[src/rtl/mem_arb_pkg.sv]
// Shared types and legal-range constants for the fetch/LSU memory port arbiter.
package mem_arb_pkg;

  typedef enum logic [1:0] {
    OWN_NONE,
    OWN_IF,
    OWN_LS
  } owner_t;

  typedef enum logic {
    IDLE,
    BUSY
  } arb_state_t;

  localparam int unsigned MEM_LAT_MIN    = 1;
  localparam int unsigned MEM_LAT_MAX    = 4;
  localparam int unsigned STARVE_MAX_MIN = 1;
  localparam int unsigned STARVE_MAX_MAX = 15;

  // Counter widths sized for the largest legal parameter values.
  localparam int unsigned LAT_CNT_W    = $clog2(MEM_LAT_MAX + 1);
  localparam int unsigned STARVE_CNT_W = $clog2(STARVE_MAX_MAX + 1);

endpackage

[src/rtl/mem_port_arbiter.sv]
// Arbitrates the single-port unified memory between instruction fetch and the load/store unit.
// LS has priority; fetch is forced through after STARVE_MAX consecutive losses.
module mem_port_arbiter
  import mem_arb_pkg::*;
#(
  parameter int unsigned ADDR_W     = 32,
  parameter int unsigned DATA_W     = 32,
  parameter int unsigned MEM_LAT    = 1,
  parameter int unsigned STARVE_MAX = 4
) (
  input  logic                clk,
  input  logic                rst,
  input  logic                if_req,
  input  logic [ADDR_W-1:0]   if_addr,
  output logic                if_gnt,
  output logic                if_rvalid,
  output logic [DATA_W-1:0]   if_rdata,
  input  logic                ls_req,
  input  logic                ls_we,
  input  logic [ADDR_W-1:0]   ls_addr,
  input  logic [DATA_W-1:0]   ls_wdata,
  input  logic [DATA_W/8-1:0] ls_wstrb,
  output logic                ls_gnt,
  output logic                ls_rvalid,
  output logic [DATA_W-1:0]   ls_rdata,
  output logic                mem_en,
  output logic                mem_we,
  output logic [ADDR_W-1:0]   mem_addr,
  output logic [DATA_W-1:0]   mem_wdata,
  output logic [DATA_W/8-1:0] mem_wstrb,
  input  logic [DATA_W-1:0]   mem_rdata,
  output logic                fetch_stall
);

  localparam logic [LAT_CNT_W-1:0]    LatOne    = LAT_CNT_W'(1);
  localparam logic [LAT_CNT_W-1:0]    LatLoad   = LAT_CNT_W'(MEM_LAT);
  localparam logic [STARVE_CNT_W-1:0] StarveTop = STARVE_CNT_W'(STARVE_MAX);
  localparam logic [STARVE_CNT_W-1:0] StarveOne = STARVE_CNT_W'(1);

  arb_state_t                state_q, state_d;
  owner_t                    owner_q, owner_d;
  logic [LAT_CNT_W-1:0]      lat_cnt_q, lat_cnt_d;
  logic [STARVE_CNT_W-1:0]   starve_cnt_q, starve_cnt_d;

  logic resp, can_issue, starved, if_win, ls_win, issue;

  always_comb begin
    resp      = (state_q == BUSY) && (lat_cnt_q == LatOne);
    // rst gates issue so that no grant or memory strobe leaks out while reset is held.
    can_issue = rst && ((state_q == IDLE) || resp);
    starved   = (starve_cnt_q == StarveTop);
    if_win    = can_issue && if_req && (!ls_req || starved);
    ls_win    = can_issue && ls_req && !if_win;
    issue     = if_win || ls_win;
  end

  always_comb begin
    if_gnt      = if_win;
    ls_gnt      = ls_win;
    fetch_stall = if_req && !if_win;
    mem_en      = issue;
    mem_we      = ls_win && ls_we;
    mem_addr    = '0;
    mem_wdata   = '0;
    mem_wstrb   = '0;
    if (ls_win) begin
      mem_addr  = ls_addr;
      mem_wdata = ls_wdata;
      mem_wstrb = ls_wstrb;
    end else if (if_win) begin
      mem_addr  = if_addr;
    end
    if_rvalid = resp && (owner_q == OWN_IF);
    ls_rvalid = resp && (owner_q == OWN_LS);
    if_rdata  = if_rvalid ? mem_rdata : '0;
    ls_rdata  = ls_rvalid ? mem_rdata : '0;
  end

  always_comb begin
    state_d      = state_q;
    owner_d      = owner_q;
    lat_cnt_d    = lat_cnt_q;
    starve_cnt_d = starve_cnt_q;
    if (issue) begin
      state_d   = BUSY;
      owner_d   = if_win ? OWN_IF : OWN_LS;
      lat_cnt_d = LatLoad;
    end else if (resp) begin
      state_d   = IDLE;
      owner_d   = OWN_NONE;
      lat_cnt_d = '0;
    end else if (state_q == BUSY) begin
      lat_cnt_d = lat_cnt_q - LatOne;
    end
    if (if_win) begin
      starve_cnt_d = '0;
    end else if (if_req && ls_win && !starved) begin
      starve_cnt_d = starve_cnt_q + StarveOne;
    end
  end

  always_ff @(posedge clk or negedge rst) begin
    if (!rst) begin
      state_q      <= IDLE;
      owner_q      <= OWN_NONE;
      lat_cnt_q    <= '0;
      starve_cnt_q <= '0;
    end else begin
      state_q      <= state_d;
      owner_q      <= owner_d;
      lat_cnt_q    <= lat_cnt_d;
      starve_cnt_q <= starve_cnt_d;
    end
  end

endmodule

[config.mk]
export PLATFORM = ihp-sg13g2
export DESIGN_NAME = mem_port_arbiter
export DESIGN_NICKNAME = d
export VERILOG_FILES = /design/src/rtl/mem_arb_pkg.sv /design/src/rtl/mem_port_arbiter.sv
export SDC_FILE = /design/constraint.sdc
export NUM_CORES = 1
export LEC_CHECK = 0
export BUFFER_PORTS_ARGS = -buffer_cell sg13g2_buf_2
export CAP_MARGIN = 10
export CORE_MARGIN = 20
export CORE_UTILIZATION = 30
export DETAILED_ROUTE_END_ITERATION = 8
export GPL_TIMING_DRIVEN = 0
export HOLD_SLACK_MARGIN = 0.15
export PLACE_DENSITY = 0.73
export SKIP_LAST_GASP = 1
export SLEW_MARGIN = 30
export SYNTH_ARGS = -nofsm -noshare
export SYNTH_HDL_FRONTEND = slang
export SYNTH_SLANG_ARGS = --single-unit
[constraint.sdc]
create_clock -name clk -period 1.4 [get_ports clk]
set_input_delay 0.07 -clock clk [delete_from_list [all_inputs] [get_ports clk]]
set_output_delay 0.07 -clock clk [all_outputs]
set_load 0.005 [all_outputs]
==> metrics <==
status=finished, final reports clean; minimum clock period=1.38 ns; CP startpoint=lat_cnt_q[0]; slowest cell on the critical path=dfrbpq_2; root buffer cell=buf_4; measured slew at the worst slew-check pin=roughly 0.19 ns; Critical Path Fanout Max=8; max-slew violation count=0; Nets=around 770; simple-gate share of the synthesized area=0.581; Synth top cells by count=and2_1 (101), nand3_1 (74), a21oi_1 (35); R2R Path Start=lat_cnt_q[0]; Non-Filler Instances=about 630; Sw Ratio=0.376; cell taking the most area after synthesis=and2_1; vias in the first global route=approximately 3200; Synth Cell Area=3200 um2; dpl hpwl=between 10 and 15 mm; post-synthesis mux area share=0; # diodes=0; CP Class=reg2out; grt total ovfl=0; largest family of logic cells by synthesized area=simple AND/OR/NAND/NOR gates; Gate Count Post-Synth=300; clk buf depth=2; setup TNS=0 ns; Static Leak=279 nW; share of the synthesized area in the top cell type=0.286; clock slew at reported path FFs=roughly 0.040 ns; Via density=slightly above 5; Post-Syn Area per Cell=approximately 11 um2; slowest cell delay on critical path=approximately 0.19 ns; share of total power in the clock network=0.052; worst skew pair latency=between 0.15 and 0.2 ns; total track usage=0.104; CTS tree=done; Worst Hold Class=in2reg; Core ar.=10100 um2; prevailing post-synth register cell=dfrbpq_1; Detail Route Antenna Nets=0; IR drop worst, VDD=0.00460 V; clock sinks=10; drt total wl=about 18 mm; Fmax achieved=727 MHz; die height=143 um; DR iter-0 viols=220; XOR/XNOR Fraction of Synth Area=0.0136; crit path buf inv count=5; DRC=0; Post-Place Cell Area=around 5900 um2; most frequent cell after synthesis=and2_1; Tapcells=0; Startpoint Class=register; flops & latches, synth=10; drt pass-1 iters=4; Yosys warnings=1; CTS H-tree depth=1; post-route cell area=around 6500 um2; Die ar.=20500 um2; GP Congestion=roughly 0.63; Crit. End Element=output pin; top cells by area, synth=and2_1 (29%), nand3_1 (21%), dfrbpq_1 (15%), a21oi_1 (9.9%), buf_8 (5.2%); Num CTS Buffers=3; Clock Skew=~0.0009 ns; max-fanout violation count=0; sequential share of the synthesized area=0.153; Metal3 Wirelength=between 7 and 8 mm; Slew Limit Headroom=0.925; layout cell share with drive strength beyond 1=0.526; CP delay by family, top=simple AND/OR/NAND/NOR gates; die width=approximately 140 um; IO Count=between 200 and 300; first-pass GRT wire length=between 20 and 25 mm; Metal4 wire len=approximately 640 um; Metal2 WL=approximately 9 mm; worst-path cell chain=nor2b_2 > buf_2 > nand3_1 > nor3_2 > buf_8 > buf_16 > buf_16 > and2_1 > buf_2; routed vias=3233; sequential share of power=0.245; syn nets=437; Critical Path AT=~1.3 ns; post-DR wirelength/cell=between 20 and 30 um; Final setup violation count=0; pin count of the biggest net entering global routing=9; Comb pwr share=0.704; RSZ-0062 raised after global routing=yes; Placed Cells=~600; Yosys cell types=25; P_sw=around 0.001 W; compound-gate portion of the synthesized area=0.129; Starting Density=0.317; cell row count=26; Area Overhead vs Synth=103%; Hold Startpoint=if_req; # port buffers=275; Hold Vio Cnt, Final=0; required time of the critical path=1.33 ns; Pwr per Cell Area=415 nW/um2; initial antenna violation count=0; Final period util=0.982; top sig layer=Metal4; Pint=0.00168 W; number of max-cap violations=0
==> flip-flops by register name, summed over array words and instances, names as in the netlist <==
name / cells
lat_cnt_q: 3
starve_cnt_q: 4
owner_q: 2
state_q: 1
==> worst paths after layout <==
path,end,slack (ns),cells past startpoint
worst max-delay path,if_rdata[4],0.02,9
min in group asynchronous,lat_cnt_q[1],0.20,2
worst max register to register,owner_q[0],0.15,11
max in group asynchronous,starve_cnt_q[2],0.80,2
worst min register to register,owner_q[1],0.33,2
worst min-delay path,lat_cnt_q[0],0.18,3
==> layer usage <==
metal	global-route usage	up-vias
Metal5	0	-
Metal4	0.00369	0
Metal3	0.164	98
Metal1	-	1669
Metal2	0.259	1466
==> metrics by stage <==
stage	total power, W	setup WS [ns]	utilization	hold slack (ns)
2_1_floorplan	0.00144	0.347	-	0.167
3_3_place_gp	0.00212	0.0925	0.564	0.309
3_5_place_dp	0.00223	-0.537	0.586	0.318
4_1_cts	0.00253	0.00103	0.617	0.171
5_1_grt	0.00288	-0.0368	0.644	0.198
6_report	0.00270	0.0248	0.644	0.178
==> cells in the final DEF, fill, tap and decap left out <==
cell type / Yosys / layout
nand2_1: 3 / 3
or2_1: 2 / 2
nor2_1: 4 / 4
inv_1: 8 / 8
dfrbpq_2: 0 / 6
xor2_1: 1 / 1
nor3_2: 2 / 2
buf_2: 3 / 295
dfrbpq_1: 10 / 4
and2_1: 101 / 101
nor2b_2: 1 / 2
a21oi_1: 35 / 35
nor4_1: 1 / 1
buf_8: 7 / 9
a21o_2: 0 / 1
nand2b_1: 4 / 4
dlygate4sd3_1: 0 / 2
nor3_1: 3 / 3
nand4_1: 2 / 2
nor2b_1: 4 / 3
and3_2: 0 / 1
xnor2_1: 2 / 2
nand3_1: 74 / 74
buf_16: 0 / 7
buf_4: 1 / 8
or3_1: 1 / 1
o21ai_1: 9 / 9
buf_1: 20 / 39
==> kinds of logic after synthesis <==
logic type	after synthesis
AOI/OAI and AO/OA	45
xor gates and xnor gates	3
buffers and inverters	39
DFF	10
and+or+nand+nor	203
==> worst reg2reg max path: cells and delay by family, from the launching register on <==
kind,cells,stage delay [ns]
buf+inv,7,0.54
simple gates,3,0.33
flops,1,0.19
compound gates,1,0.07
==> layout make-up <==
class                      count  area [um2]
timing repair buffer         330        3230
clock buffer                   3        43.5
inverter                       8        43.5
multi-input combinational    251        2320
fill                         594        3590
buffer                        27         363
sequential                    10         501
==> power groups by stage <==
stage / clock [W] / sequential (W) / combinational, W
floorplan: 0 / 0.000633 / 0.000805
global placement: 0 / 0.000653 / 0.00147
detailed placement: 0 / 0.000660 / 0.00157
CTS: 0.000141 / 0.000650 / 0.00174
global route: 0.000154 / 0.000670 / 0.00206
finish: 0.000140 / 0.000660 / 0.00190
==> repair_timing <==
action / 4_1_cts / 5_1_grt
resized for setup: 33 / 36
setup endpoints to repair: 133 / 103
hold endpoints to repair: 1 / 0
setup buffers: 20 / 3
pin swaps: 4 / 34
hold buffers: 2 / 0
Power figures use the tool's default switching activity.
